**src/rtl/demo_sequencer_if.sv**
```systemverilog
// Control and scene-select bundle between the demo sequencer and its wrapper.
// The master side is the sequencer; the slave side is the wrapper.
interface demo_sequencer_if;
    logic       ena;
    logic       vsync_in;
    logic       btn_next;
    logic       btn_mode;
    logic [1:0] vga_state;
    logic [1:0] audio_select;
    logic [2:0] scene_idx;
    logic       auto_mode;
    logic       frame_tick;

    modport master (
        input  ena,
        input  vsync_in,
        input  btn_next,
        input  btn_mode,
        output vga_state,
        output audio_select,
        output scene_idx,
        output auto_mode,
        output frame_tick
    );

    modport slave (
        output ena,
        output vsync_in,
        output btn_next,
        output btn_mode,
        input  vga_state,
        input  audio_select,
        input  scene_idx,
        input  auto_mode,
        input  frame_tick
    );
endinterface

```
**src/rtl/demo_sequencer.sv**
```systemverilog
// Demo scene controller: frame counting from vsync, debounced buttons,
// auto/manual scene stepping applied only at frame boundaries.
module demo_sequencer #(
    parameter int FRAMES_PER_SCENE = 120,
    parameter int NUM_SCENES       = 8,
    parameter int DB_CYCLES        = 250000,
    parameter int VSYNC_ACTIVE_LOW = 1
) (
    input  logic              clk,
    input  logic              rst_n,
    demo_sequencer_if.master  bus
);
    localparam int FW = 12;
    localparam int DW = 20;
    localparam logic [FW-1:0] LAST_FRAME =
        FW'(FRAMES_PER_SCENE - 1);
    localparam logic [2:0] LAST_SCENE =
        3'(NUM_SCENES - 1);
    localparam logic [DW-1:0] DB_LAST =
        DW'(DB_CYCLES - 1);

    logic v_raw;
    logic v_s1;
    logic v_s2;
    logic v_prev;
    logic tick;

    logic [1:0]         b_raw;
    logic [1:0]         b_s1;
    logic [1:0]         b_s2;
    logic [1:0]         b_db;
    logic [1:0]         press;
    logic [1:0][DW-1:0] b_cnt;

    logic [FW-1:0] frame_cnt;
    logic          pending;
    logic          auto_q;
    logic [2:0]    scene_q;
    logic [1:0]    vga_q;
    logic [1:0]    audio_q;
    logic          adv;
    logic [2:0]    scene_nx;

    // Normalise polarity so the synchronizer always idles at 0.
    assign v_raw = (VSYNC_ACTIVE_LOW != 0) ?
                   ~bus.vsync_in : bus.vsync_in;

    always_ff @(posedge clk or negedge rst_n) begin
        if (!rst_n) begin
            v_s1   <= 1'b0;
            v_s2   <= 1'b0;
            v_prev <= 1'b0;
            tick   <= 1'b0;
        end else begin
            v_s1   <= v_raw;
            v_s2   <= v_s1;
            v_prev <= v_s2;
            tick   <= v_s2 & ~v_prev;
        end
    end

    assign b_raw = {bus.btn_mode, bus.btn_next};

    always_ff @(posedge clk or negedge rst_n) begin
        if (!rst_n) begin
            b_s1 <= '0;
            b_s2 <= '0;
        end else begin
            b_s1 <= b_raw;
            b_s2 <= b_s1;
        end
    end

    // Bit 0 is btn_next, bit 1 is btn_mode.
    always_ff @(posedge clk or negedge rst_n) begin
        if (!rst_n) begin
            b_db  <= '0;
            press <= '0;
            b_cnt <= '0;
        end else begin
            press <= '0;
            if (bus.ena) begin
                for (int i = 0; i < 2; i++) begin
                    if (b_s2[i] != b_db[i]) begin
                        if (b_cnt[i] == DB_LAST) begin
                            b_db[i]  <= b_s2[i];
                            b_cnt[i] <= '0;
                            press[i] <= b_s2[i];
                        end else begin
                            b_cnt[i] <= b_cnt[i] + DW'(1);
                        end
                    end else begin
                        b_cnt[i] <= '0;
                    end
                end
            end
        end
    end

    assign adv = pending |
                 (auto_q & (frame_cnt == LAST_FRAME));
    assign scene_nx = (scene_q == LAST_SCENE) ?
                      3'd0 : scene_q + 3'd1;

    // A press in the same cycle as a tick lands after that tick.
    always_ff @(posedge clk or negedge rst_n) begin
        if (!rst_n) begin
            frame_cnt <= '0;
            pending   <= 1'b0;
            auto_q    <= 1'b1;
            scene_q   <= 3'd0;
            vga_q     <= 2'd0;
            audio_q   <= 2'd0;
        end else if (bus.ena) begin
            if (tick) begin
                if (adv) begin
                    scene_q   <= scene_nx;
                    vga_q     <= scene_nx[1:0];
                    audio_q   <= scene_nx[2:1];
                    frame_cnt <= '0;
                    pending   <= 1'b0;
                end else if (auto_q) begin
                    frame_cnt <= frame_cnt + FW'(1);
                end else begin
                    frame_cnt <= '0;
                end
            end
            if (press[0]) begin
                pending <= 1'b1;
            end
            if (press[1]) begin
                auto_q <= ~auto_q;
                if (!auto_q) begin
                    frame_cnt <= '0;
                end
            end
        end
    end

    assign bus.frame_tick   = tick;
    assign bus.scene_idx    = scene_q;
    assign bus.vga_state    = vga_q;
    assign bus.audio_select = audio_q;
    assign bus.auto_mode    = auto_q;
endmodule

```
**src/flat_wrapper.sv**
```systemverilog
// flat-port wrapper written by rule: the top's interface ports become plain ports
module demo_sequencer_flat 
#(
    parameter int FRAMES_PER_SCENE = 120,
    parameter int NUM_SCENES       = 8,
    parameter int DB_CYCLES        = 250000,
    parameter int VSYNC_ACTIVE_LOW = 1
)
  (clk, rst_n, bus_ena, bus_vsync_in, bus_btn_next, bus_btn_mode, bus_vga_state, bus_audio_select, bus_scene_idx, bus_auto_mode, bus_frame_tick);
  demo_sequencer_if bus_i ();
  input  logic clk;
  input  logic rst_n;
  input wire logic [$bits(bus_i.ena)-1:0] bus_ena;
  input wire logic [$bits(bus_i.vsync_in)-1:0] bus_vsync_in;
  input wire logic [$bits(bus_i.btn_next)-1:0] bus_btn_next;
  input wire logic [$bits(bus_i.btn_mode)-1:0] bus_btn_mode;
  output wire logic [$bits(bus_i.vga_state)-1:0] bus_vga_state;
  output wire logic [$bits(bus_i.audio_select)-1:0] bus_audio_select;
  output wire logic [$bits(bus_i.scene_idx)-1:0] bus_scene_idx;
  output wire logic [$bits(bus_i.auto_mode)-1:0] bus_auto_mode;
  output wire logic [$bits(bus_i.frame_tick)-1:0] bus_frame_tick;
  assign bus_i.ena = bus_ena;
  assign bus_i.vsync_in = bus_vsync_in;
  assign bus_i.btn_next = bus_btn_next;
  assign bus_i.btn_mode = bus_btn_mode;
  assign bus_vga_state = bus_i.vga_state;
  assign bus_audio_select = bus_i.audio_select;
  assign bus_scene_idx = bus_i.scene_idx;
  assign bus_auto_mode = bus_i.auto_mode;
  assign bus_frame_tick = bus_i.frame_tick;
  demo_sequencer #(.FRAMES_PER_SCENE(FRAMES_PER_SCENE), .NUM_SCENES(NUM_SCENES), .DB_CYCLES(DB_CYCLES), .VSYNC_ACTIVE_LOW(VSYNC_ACTIVE_LOW)) u_core (.clk(clk), .rst_n(rst_n), .bus(bus_i));
endmodule
```
**config.mk**
```make
export PLATFORM = asap7
export DESIGN_NAME = demo_sequencer_flat
export DESIGN_NICKNAME = d
export VERILOG_FILES = /design/src/rtl/demo_sequencer_if.sv /design/src/rtl/demo_sequencer.sv /design/src/flat_wrapper.sv
export SDC_FILE = /design/constraint.sdc
export NUM_CORES = 1
export LEC_CHECK = 0
export ABC_AREA = 1
export BUFFER_PORTS_ARGS = -buffer_cell BUFx4_ASAP7_75t_R
export CORE_MARGIN = 1
export CORE_UTILIZATION = 48
export CORNER = WC
export CTS_BUF_LIST = BUFx16f_ASAP7_75t_R
export CTS_CLUSTER_SIZE = 30
export DETAILED_ROUTE_END_ITERATION = 8
export PLACE_DENSITY = 0.77
export RECOVER_POWER = 25
export SLEW_MARGIN = 20
export SYNTH_ARGS = -nofsm -noshare
export SYNTH_HDL_FRONTEND = slang
export SYNTH_SLANG_ARGS = --single-unit
```
**constraint.sdc**
```tcl
# times in ps, capacitances in fF
create_clock -name clk -period 480 [get_ports clk]
set_clock_uncertainty 5 [all_clocks]
set_input_delay 96 -clock clk [delete_from_list [all_inputs] [get_ports clk]]
set_output_delay 96 -clock clk [all_outputs]
set_load 1 [all_outputs]
```
==> results.yml, run 1 <==
status:
  outcome: "finished clean"
drt:
  number_of_vias_after_detailed_routing: 3841
  wire_per_inst_um: 1.58
  detail-route-antenna-nets: 0
  drc: 0
  postRouteWirelength_um: 984
  route.detailed.vias_per_inst: 6.18
  drt_pre_antenna_iters: 3
  detailedRoute.firstIterationViolations: 74
sta:
  worst_slack_ps: 66.3
  report.final.slew_viol_count: 0
  pin_slew_with_the_least_headroom_to_its_limit_ps: 308
  timing.fmax_ghz: 2.42
  finalWorstPathRequiredPeriod_ps: 414
  timing.final.crit_share: 0.862
  rsz0062_at_grt: "no"
  setup_failing_eps_final: 0
  max_slew_margin: 0.0387
  hold_viol_final: 0
  setup_tns_final_ps: 0
critical_path:
  crit_path_end_kind: "flip-flop"
  worstPathRequired_ps: 508
  start_kind: "flip-flop"
  setup.worst_path.start: "u_core.b_cnt[20]"
  critPathArrivalTime_ps: 442
  crit_fanout: 5
  critPathKind: "flip-flop to flip-flop"
  worst_r2r_startpoint: "u_core.b_cnt[20]"
floorplanning:
  core_box_area_sq_um: 130
  fp.dieW_um: 13.5
  die_h_um: 13.5
  number_of_top_level_pins: 15
  total_die_area_sq_um: 183
  initial_utilization: 0.490
  std_cell_rows: 42
yosys:
  synthArstFlopShare: 1.00
  synthFlopType: "DFFASRHQNx1_ASAP7_75t_R"
  synth_largest_area_cell: "DFFASRHQNx1_ASAP7_75t_R"
  synth_area_leaders: "DFFASRHQNx1_ASAP7_75t_R 41%, NOR2x1_ASAP7_75t_R 8.9%, NAND2x1_ASAP7_75t_R 7.7%, OAI21x1_ASAP7_75t_R 6.2%, INVx1_ASAP7_75t_R 3.8%"
  syn_avg_cell_area_sq_um: 0.140
  post-synth-top-count-cell: "DFFASRHQNx1_ASAP7_75t_R"
  syn-instance-count: 454
  part_of_the_yosys_area_used_for_sequential_elements: 0.411
  synth.top_cells.by_count: "69 x DFFASRHQNx1_ASAP7_75t_R, 65 x NOR2x1_ASAP7_75t_R, 56 x NAND2x1_ASAP7_75t_R"
  share_of_yosys_cell_area_claimed_by_the_top_area_cell_type: 0.411
  ys.warnings.count: 1
  syn-cell-area_sq_um: 63.6
  ys_ff_latch: 69
  count_of_distinct_cell_types_in_the_synthesized_netlist: 32
place:
  place_worst_setup_slack_ps: 54.5
  detailedPlacementHpwl_um: 743
  port_buffers: 14
  placement.cell_area_sq_um: 69.4
  globalplace.congestion: 0.501
  placed_cells_incl_taps: 606
global_route:
  grt_remaining_overflow: 0
  grt_util_all_layers: 0.0733
  first_pass_grt_wire_length_mm: 1.70
  vias_in_the_first_global_route: 3735
  grt_max_degree: 44
clocking:
  clkSlewWorstSetupHoldPaths_ps: 14
  cts-root-to-sink-buffers: 2
  post_cts.repair.setup_buffers: 0
  cts_htree_levels: 3
  tritoncts: "done"
  tritoncts_num_sinks: 69
  cts_made_buffers: 9
  clkLatencyLatePin_ps: 65
  clockRootBuffer: "BUFx16f_ASAP7_75t_R"
  hold_buffers: 0
  count_of_cells_resized_by_post_cts_repair: 0
pwr:
  power_per_cell_area_mw_per_mm2: 4850
  power.leakage_uw: 0.713
  peakVddDrop_mv: 2.30
final_layout:
  filler_cell_count: 665
  syn2layout_area_growth_pct: 14.2
  num_antenna_cells: 0
  finalInstanceArea_sq_um: 72.7
  layout.cells.non_filler: 622
  nNetsFinal: 539
  layout_cell_share_with_drive_strength_beyond_1: 0.210
job:
  cap_violations: 0
min_path:
  holdCritPathClass: "primary input to flip-flop"
  worstHoldStart: "bus_btn_mode"
## sequential cells by signal, indices dropped and copies added, names as in the netlist, 2 cells and up
register and flops:
u_core.b_cnt 40, u_core.b_db 2, u_core.b_s1 2, u_core.b_s2 2
u_core.bus.audio_select 2, u_core.frame_cnt 12, u_core.press 2
## kinds of logic after synthesis
logic type	after synthesis	synth area share
xor gates and xnor gates	19	0.0479
buffers and inverters	78	0.0660
AOI/OAI and AO/OA	68	0.126
DFF	69	0.411
other	1	0.000688
and+or+nand+nor	219	0.349
## layout make-up
| type | count | area [sq um] | share of cell area |
|---|---|---|---|
| clock buffers | 9 | 2.89 | 0.0397 |
| clock inverters | 7 | 0.408 | 0.00562 |
| inverters | 61 | 2.84 | 0.0391 |
| multi-input cells | 306 | 33.2 | 0.457 |
| flip-flops and latches | 69 | 26.2 | 0.360 |
| well taps | 84 | 2.45 | 0.0337 |
| tie cells | 69 | 3.02 | 0.0415 |
| repair buffers | 17 | 1.69 | 0.0233 |
## where the power goes
| part | internal (uW) | total, uW | switching, uW |
|---|---|---|---|
| Sequential | 107 | 123 | 15.2 |
| Clock | 103 | 161 | 57.3 |
| Combinational | 31.4 | 69.1 | 37.2 |
| Total | 242 | 352 | 110 |
## placed cells by master (no fill, tap or decap), types with 3 or more instances in the layout
cell type / count
DFFASRHQNx1_ASAP7_75t_R: 69
TIEHIx1_ASAP7_75t_R: 69
NOR2x1_ASAP7_75t_R: 65
INVx1_ASAP7_75t_R: 57
NAND2x1_ASAP7_75t_R: 56
OAI21x1_ASAP7_75t_R: 34
AND3x1_ASAP7_75t_R: 22
AND2x2_ASAP7_75t_R: 17
AOI21x1_ASAP7_75t_R: 17
NAND3x1_ASAP7_75t_R: 15
XOR2x2_ASAP7_75t_R: 15
OR2x2_ASAP7_75t_R: 13
BUFx4_ASAP7_75t_R: 13
NOR2x2_ASAP7_75t_R: 9
BUFx16f_ASAP7_75t_R: 9
NAND2x2_ASAP7_75t_R: 7
NOR3x1_ASAP7_75t_R: 7
INVx2_ASAP7_75t_R: 6
AO21x1_ASAP7_75t_R: 5
INVx3_ASAP7_75t_R: 4
XNOR2x2_ASAP7_75t_R: 4
AOI211x1_ASAP7_75t_R: 4
OA21x2_ASAP7_75t_R: 4
OA211x2_ASAP7_75t_R: 3
BUFx2_ASAP7_75t_R: 3
## critical path, stage by stage (launching register included)
cell and delay (ps):
DFFASRHQNx1_ASAP7_75t_R 117, NOR2x2_ASAP7_75t_R 46, NAND2x2_ASAP7_75t_R 37, INVx1_ASAP7_75t_R 28
NAND2x1_ASAP7_75t_R 28, NOR2x1_ASAP7_75t_R 20, AOI21x1_ASAP7_75t_R 43, AND3x2_ASAP7_75t_R 57
## routing by layer
layer  routed length [um]  vias to the layer above  global-route usage
M4                     61                       20              0.0214
M5                     22                        0              0.0231
M1                      -                     1502                   -
M2                    387                     2175               0.161
M7                      0                        -                   0
M6                      0                        0                   0
M3                    513                      144               0.153
## final timing paths
check	to	slack (ps)	depth (start not counted)
max	u_core.b_cnt[34]	66	7
min	u_core.b_s1[1]	40	1
max reg2reg	u_core.b_cnt[34]	66	7
min reg2reg	u_core.v_s2	63	1
max in group asynchronous	u_core.b_cnt[14]	231	2
min in group asynchronous	u_core.frame_cnt[4]	89	1
## per-stage QoR
stage / total power, uW / hold WS [ps] / util
4_1_cts: 355 / 37.7 / 0.560
5_1_grt: 366 / 36.9 / 0.560
2_1_floorplan: 179 / 48.2 / -
3_5_place_dp: 193 / 62.7 / 0.535
3_3_place_gp: 192 / 62.4 / 0.535
6_report: 352 / 40.4 / 0.560
No activity file was read; power rests on OpenSTA's default activity.
==> run 2: changes to the inputs <==
--- a/config.mk
+++ b/config.mk
@@ -8,4 +8,5 @@
 export ABC_AREA = 1
 export BUFFER_PORTS_ARGS = -buffer_cell BUFx4_ASAP7_75t_R
+export CAP_MARGIN = 30
 export CORE_MARGIN = 1
 export CORE_UTILIZATION = 48
==> constraint.sdc (replaced) <==
# times in ps, capacitances in fF
create_clock -name clk -period 480 [get_ports clk]
set_clock_uncertainty 5 [all_clocks]
set_input_delay 72 -clock clk [delete_from_list [all_inputs] [get_ports clk]]
set_output_delay 72 -clock clk [all_outputs]
set_load 1 [all_outputs]
==> results.yml, run 2 (same netlist as run 1, synthesis figures left out) <==
floorplanning:
  total_die_area_sq_um: 183
  die_h_um: 13.5
  fp.dieW_um: 13.5
  core_box_area_sq_um: 130
  initial_utilization: 0.490
  std_cell_rows: 42
  number_of_top_level_pins: 15
drt:
  postRouteWirelength_um: 943
  route.detailed.vias_per_inst: 6.04
  drc: 0
  wire_per_inst_um: 1.52
  detailedRoute.firstIterationViolations: 61
  drt-m2-wl_um: 353
  detail-route-antenna-nets: 0
  m3RoutedLength_um: 505
  routed-wl-m4_um: 61
  number_of_vias_after_detailed_routing: 3752
  drt_pre_antenna_iters: 3
critical_path:
  setup.worst_path.start: "u_core.b_cnt[20]"
  slack_of_the_worst_reg_to_reg_path_ps: 72
  ff_to_ff_end: "u_core.b_cnt[34]"
  reg2reg_depth: 7
  worst_r2r_startpoint: "u_core.b_cnt[20]"
  crit_path_end_kind: "flip-flop"
  worstPathRequired_ps: 505
  critPathCapture: "u_core.b_cnt[34]"
  critPathArrivalTime_ps: 433
  crit_fanout: 5
  start_kind: "flip-flop"
  critPathKind: "flip-flop to flip-flop"
clocking:
  post_cts.repair.setup_buffers: 0
  tritoncts: "done"
  cts_htree_levels: 3
  count_of_cells_resized_by_post_cts_repair: 0
  hold_buffers: 0
  clockRootBuffer: "BUFx16f_ASAP7_75t_R"
  cts_made_buffers: 9
  cts-root-to-sink-buffers: 2
  clkSlewWorstSetupHoldPaths_ps: 14
  tritoncts_num_sinks: 69
  clkLatencyLatePin_ps: 65
final_layout:
  largest_register_ffs: 40
  num_antenna_cells: 0
  syn2layout_area_growth_pct: 14.1
  mostFrequentLayoutCells: "69 x DFFASRHQNx1_ASAP7_75t_R, 69 x TIEHIx1_ASAP7_75t_R, 65 x NOR2x1_ASAP7_75t_R"
  max_flop_register: "u_core.b_cnt"
  top_regs: "u_core.b_cnt: 40 flops, u_core.frame_cnt: 12 flops"
  finalInstanceArea_sq_um: 72.6
  layout_cell_share_with_drive_strength_beyond_1: 0.210
  filler_cell_count: 652
  nNetsFinal: 540
pwr:
  power.leakage_uw: 0.712
  p_seq_frac: 0.351
  power.net_switching_uw: 108
  fraction_of_power_consumed_by_combinational_cells: 0.197
  clockPowerShare: 0.453
  power_per_cell_area_mw_per_mm2: 4810
  internal-power_uw: 241
  peakVddDrop_mv: 2.15
  totalPowerFinal_uw: 349
  power.share.switching: 0.308
status:
  outcome: "finished, violations left"
  violated_checks: "slew limit"
min_path:
  holdCritPathClass: "primary input to flip-flop"
sta:
  hold_viol_final: 0
  rsz0062_at_grt: "no"
  final_worst_hold_slack_ps: 16.0
  setup_tns_final_ps: 0
  worst_slack_ps: 72.2
  finalWorstPathRequiredPeriod_ps: 408
  max_slew_margin: -0.153
  setup_failing_eps_final: 0
  timing.final.crit_share: 0.849
  report.final.slew_viol_count: 53
  pin_slew_with_the_least_headroom_to_its_limit_ps: 369
  timing.fmax_ghz: 2.45
place:
  port_buffers: 14
  placement.cell_area_sq_um: 69.4
  place_worst_setup_slack_ps: 75.7
  detailedPlacementHpwl_um: 702
  globalplace.congestion: 0.523
global_route:
  grt_util_all_layers: 0.0714
  grt_max_degree: 53
  grt_remaining_overflow: 0
  vias_in_the_first_global_route: 3694
  first_pass_grt_wire_length_mm: 1.66
job:
  cap_violations: 0
[run 2: cell count changes in the layout (fill, tap and decap cells not counted), sizes merged]
cell  before  now
BUF       26   27
INV       68   66
[run 2: worst min-delay path by stage]
stage,end,depth (start not counted),startpoint
floorplan,u_core.bus.auto_mode,0,rst_n
global placement,u_core.v_s2,1,u_core.v_s1
detailed placement,u_core.v_s2,1,u_core.v_s1
CTS,u_core.b_s1[0],1,bus_btn_next
global route,u_core.b_s1[0],1,bus_btn_next
finish,u_core.b_s1[0],1,bus_btn_next
[run 2: stage by stage]
step	utilization	std cells
after floorplan	-	522
after global placement	0.535	607
after detailed placement	0.535	607
after CTS	0.559	621
after global routing	0.559	621
final	0.559	621
[run 2: routing by layer]
metal,track usage,share of wire
M2,0.156,0.37
M3,0.149,0.54
M4,0.0172,0.065
M5,0.0270,0.024
M6,0,0
M7,0,0
[run 2: cell type report]
class	count	area, sq um	area share
tie	69	3.02	0.0416
clock inverter	5	0.292	0.00402
inverter	61	2.84	0.0392
sequential	69	26.2	0.360
timing repair buffer	18	1.71	0.0235
tap	84	2.45	0.0338
clock buffer	9	2.89	0.0398
multi-input combinational	306	33.2	0.458
[run 2: power by group through the flow]
stage          sequential (uW)  combinational (uW)  clock, uW
2_1_floorplan              122                56.9          0
3_3_place_gp               123                68.2          0
3_5_place_dp               124                69.4          0
4_1_cts                    123                69.4        160
5_1_grt                    124                73.5        166
6_report                   122                68.7        158
[run 2: critical path, stage by stage, from the launching register on]
cell                     delay [ps]
DFFASRHQNx1_ASAP7_75t_R         116
NOR2x2_ASAP7_75t_R               45
NAND2x2_ASAP7_75t_R              37
INVx1_ASAP7_75t_R                27
NAND2x1_ASAP7_75t_R              26
NOR2x1_ASAP7_75t_R               19
AOI21x1_ASAP7_75t_R              41
AND3x2_ASAP7_75t_R               55
==> run 3: changes to the inputs <==
Settings changed: ABC_AREA 1 to 0, PLACE_DENSITY 0.77 to 0.78.
Clock period 480 ps to 380 ps, I/O delays scaled along.
==> results.yml, run 3 <==
yosys:
  synth_largest_area_cell: "DFFASRHQNx1_ASAP7_75t_R"
  yosys.area_share.simple: 0.288
  synth_area_leaders: "DFFASRHQNx1_ASAP7_75t_R 49%, OR3x1_ASAP7_75t_R 5.4%, NAND2x1_ASAP7_75t_R 5.0%, AND3x1_ASAP7_75t_R 4.0%, XOR2x2_ASAP7_75t_R 3.9%"
  synthXorXnorAreaFrac: 0.0545
  count_of_distinct_cell_types_in_the_synthesized_netlist: 30
  ys_ff_latch: 69
  fraction_of_the_mapped_netlist_area_in_compound_gates: 0.120
  part_of_the_yosys_area_used_for_sequential_elements: 0.494
  syn-cell-area_sq_um: 53.0
  synth_adder_area_share: 0
  share_of_yosys_cell_area_claimed_by_the_top_area_cell_type: 0.494
  synth.top_cells.by_count: "69 x DFFASRHQNx1_ASAP7_75t_R, 33 x OR3x1_ASAP7_75t_R, 30 x INVx1_ASAP7_75t_R, 30 x NAND2x1_ASAP7_75t_R, 24 x AND3x1_ASAP7_75t_R"
  syn-instance-count: 352
  ys.warnings.count: 1
  synthArstFlopShare: 1.00
  main_combinational_cell_family_by_area_after_synthesis: "simple AND/OR/NAND/NOR gates"
  syn_avg_cell_area_sq_um: 0.151
  synthFlopType: "DFFASRHQNx1_ASAP7_75t_R"
  post-synth-top-count-cell: "DFFASRHQNx1_ASAP7_75t_R"
final_layout:
  mostFrequentLayoutCells: "86 x BUFx2_ASAP7_75t_R, 69 x DFFASRHQNx1_ASAP7_75t_R, 69 x TIEHIx1_ASAP7_75t_R"
  layout_cell_share_with_drive_strength_beyond_1: 0.399
  max_flop_register: "u_core.b_cnt"
  top_regs: "u_core.b_cnt: 40 flops, u_core.frame_cnt: 12 flops"
  nNetsFinal: 555
  num_antenna_cells: 0
  layout.cells.non_filler: 630
  syn2layout_area_growth_pct: 36.1
  largest_register_ffs: 40
  layout_commonest_cell: "BUFx2_ASAP7_75t_R"
clocking:
  tritoncts: "done"
  cts_htree_levels: 3
  cts_made_buffers: 9
  clockRootBuffer: "BUFx16f_ASAP7_75t_R"
  cts-root-to-sink-buffers: 2
  clkSlewWorstSetupHoldPaths_ps: 15
  clkLatencyLatePin_ps: 67
  tritoncts_num_sinks: 69
pwr:
  peakVddDrop_mv: 4.13
  totalPowerFinal_uw: 409
  power_per_cell_area_mw_per_mm2: 5680
  power.leakage_uw: 0.825
sta:
  timing.final.crit_share: 1.12
  hold_viol_final: 0
  max_slew_margin: 0.256
  rsz0062_at_grt: "yes"
  report.final.slew_viol_count: 0
  finalWorstPathRequiredPeriod_ps: 427
  setup_failing_eps_final: 40
  pin_slew_with_the_least_headroom_to_its_limit_ps: 238
  timing.fmax_ghz: 2.34
  worst_slack_ps: -46.5
drt:
  drc: 0
  detail-route-antenna-nets: 0
  drt_pre_antenna_iters: 4
  wire_per_inst_um: 1.61
  number_of_vias_after_detailed_routing: 4001
  detailedRoute.firstIterationViolations: 65
  route.detailed.vias_per_inst: 6.35
  postRouteWirelength_mm: 1.02
floorplanning:
  initial_utilization: 0.493
  fp.dieW_um: 12.5
  std_cell_rows: 38
  total_die_area_sq_um: 156
  die_h_um: 12.5
  number_of_top_level_pins: 15
  core_box_area_sq_um: 107
place:
  detailedPlacementHpwl_um: 723
  port_buffers: 14
  placed_cells_incl_taps: 588
  globalplace.congestion: 0.548
global_route:
  first_pass_grt_wire_length_mm: 1.68
  grt_util_all_layers: 0.0842
  grt_max_degree: 37
  grt_remaining_overflow: 0
  vias_in_the_first_global_route: 3757
critical_path:
  critPathArrivalTime_ps: 457
  worstPathRequired_ps: 410
  crit_path_end_kind: "flip-flop"
  crit_fanout: 5
  critPathKind: "flip-flop to flip-flop"
  start_kind: "flip-flop"
job:
  cap_violations: 0
min_path:
  holdCritPathClass: "primary input to flip-flop"
status:
  outcome: "finished, violations left"
  violated_checks: "setup timing"
run 3: changes by cell type after synthesis, moves of 14 or more:
cell,change
NAND3x1_ASAP7_75t_R,-14
NOR2x1_ASAP7_75t_R,-50
OAI21x1_ASAP7_75t_R,-19
OR3x1_ASAP7_75t_R,+31
OR4x1_ASAP7_75t_R,+16
INVx1_ASAP7_75t_R,-25
NAND2x1_ASAP7_75t_R,-26
run 3: cell families after synthesis:
family / after synthesis
flops: 69
simple gates: 167
compound gates: 54
xor+xnor: 18
other cells: 1
buf+inv: 43
run 3: worst paths after layout:
path	end	slack [ps]	depth (start not counted)	from
max	u_core.b_cnt[10]	-47	5	u_core.b_cnt[2]
min	u_core.v_s1	24	3	bus_vsync_in
max reg2reg	u_core.b_cnt[10]	-47	5	u_core.b_cnt[2]
min reg2reg	u_core.b_s2[1]	63	1	u_core.b_s1[1]
max in group asynchronous	u_core.frame_cnt[9]	192	2	rst_n
min in group asynchronous	u_core.b_cnt[13]	37	1	rst_n
run 3: layer usage:
layer,part of all wire,wire length (um),global-route usage,vias to the layer above
M2,0.35,358,0.187,2182
M3,0.53,535,0.177,252
M6,0,0,0,0
M7,0,0,0,-
M4,0.096,98,0.0185,22
M5,0.025,25,0.0302,2
M1,-,-,-,1543
run 3: worst max-delay path: stages (launching register included):
cell and delay, ps:
DFFASRHQNx1_ASAP7_75t_R 94, OR3x1_ASAP7_75t_R 56, OR5x1_ASAP7_75t_R 94, OR3x1_ASAP7_75t_R 66
XOR2x2_ASAP7_75t_R 54, AND2x2_ASAP7_75t_R 27
run 3: power breakdown:
group / switching, uW / leakage (uW) / internal (uW) / total [uW]
logic: 38.0 / 0.618 / 34.6 / 73.2
registers: 7.06 / 0.136 / 120 / 127
clock network: 76.9 / 0.0711 / 132 / 209
total: 122 / 0.825 / 287 / 409
run 3: cell type report:
| class | instances | area [sq um] |
|---|---|---|
| clock buffers | 9 | 2.89 |
| clock inverters | 7 | 0.510 |
| fillers | 490 | 35.4 |
| inverters | 30 | 1.31 |
| multi-input cells | 239 | 25.3 |
| flip-flops and latches | 69 | 26.2 |
| well taps | 76 | 2.22 |
| tie cells | 69 | 3.02 |
| repair buffers | 131 | 10.7 |
run 3: what timing repair did:
| item | in CTS | in global routing |
|---|---|---|
| resized for setup | 13 | 19 |
| hold buffers | 3 | 0 |
| pin swaps | 39 | 31 |
| setup buffers | 16 | 10 |
| endpoints found under the setup margin | 39 | 49 |
| hold endpoints to repair | 3 | 0 |
run 3: per-stage QoR:
step	worst slack, ps	utilization	TNS (ps)	instance area (sq um)	hold slack (ps)
global route	-56.1	0.671	-1271	72.1	21.1
global placement	-42.6	0.612	-719	65.8	62.6
finish	-46.5	0.671	-847	72.1	23.7
detailed placement	-45.6	0.612	-809	65.8	62.6
CTS	-42.6	0.659	-796	70.8	10.7
floorplan	-69.9	-	-1221	56.3	9.16
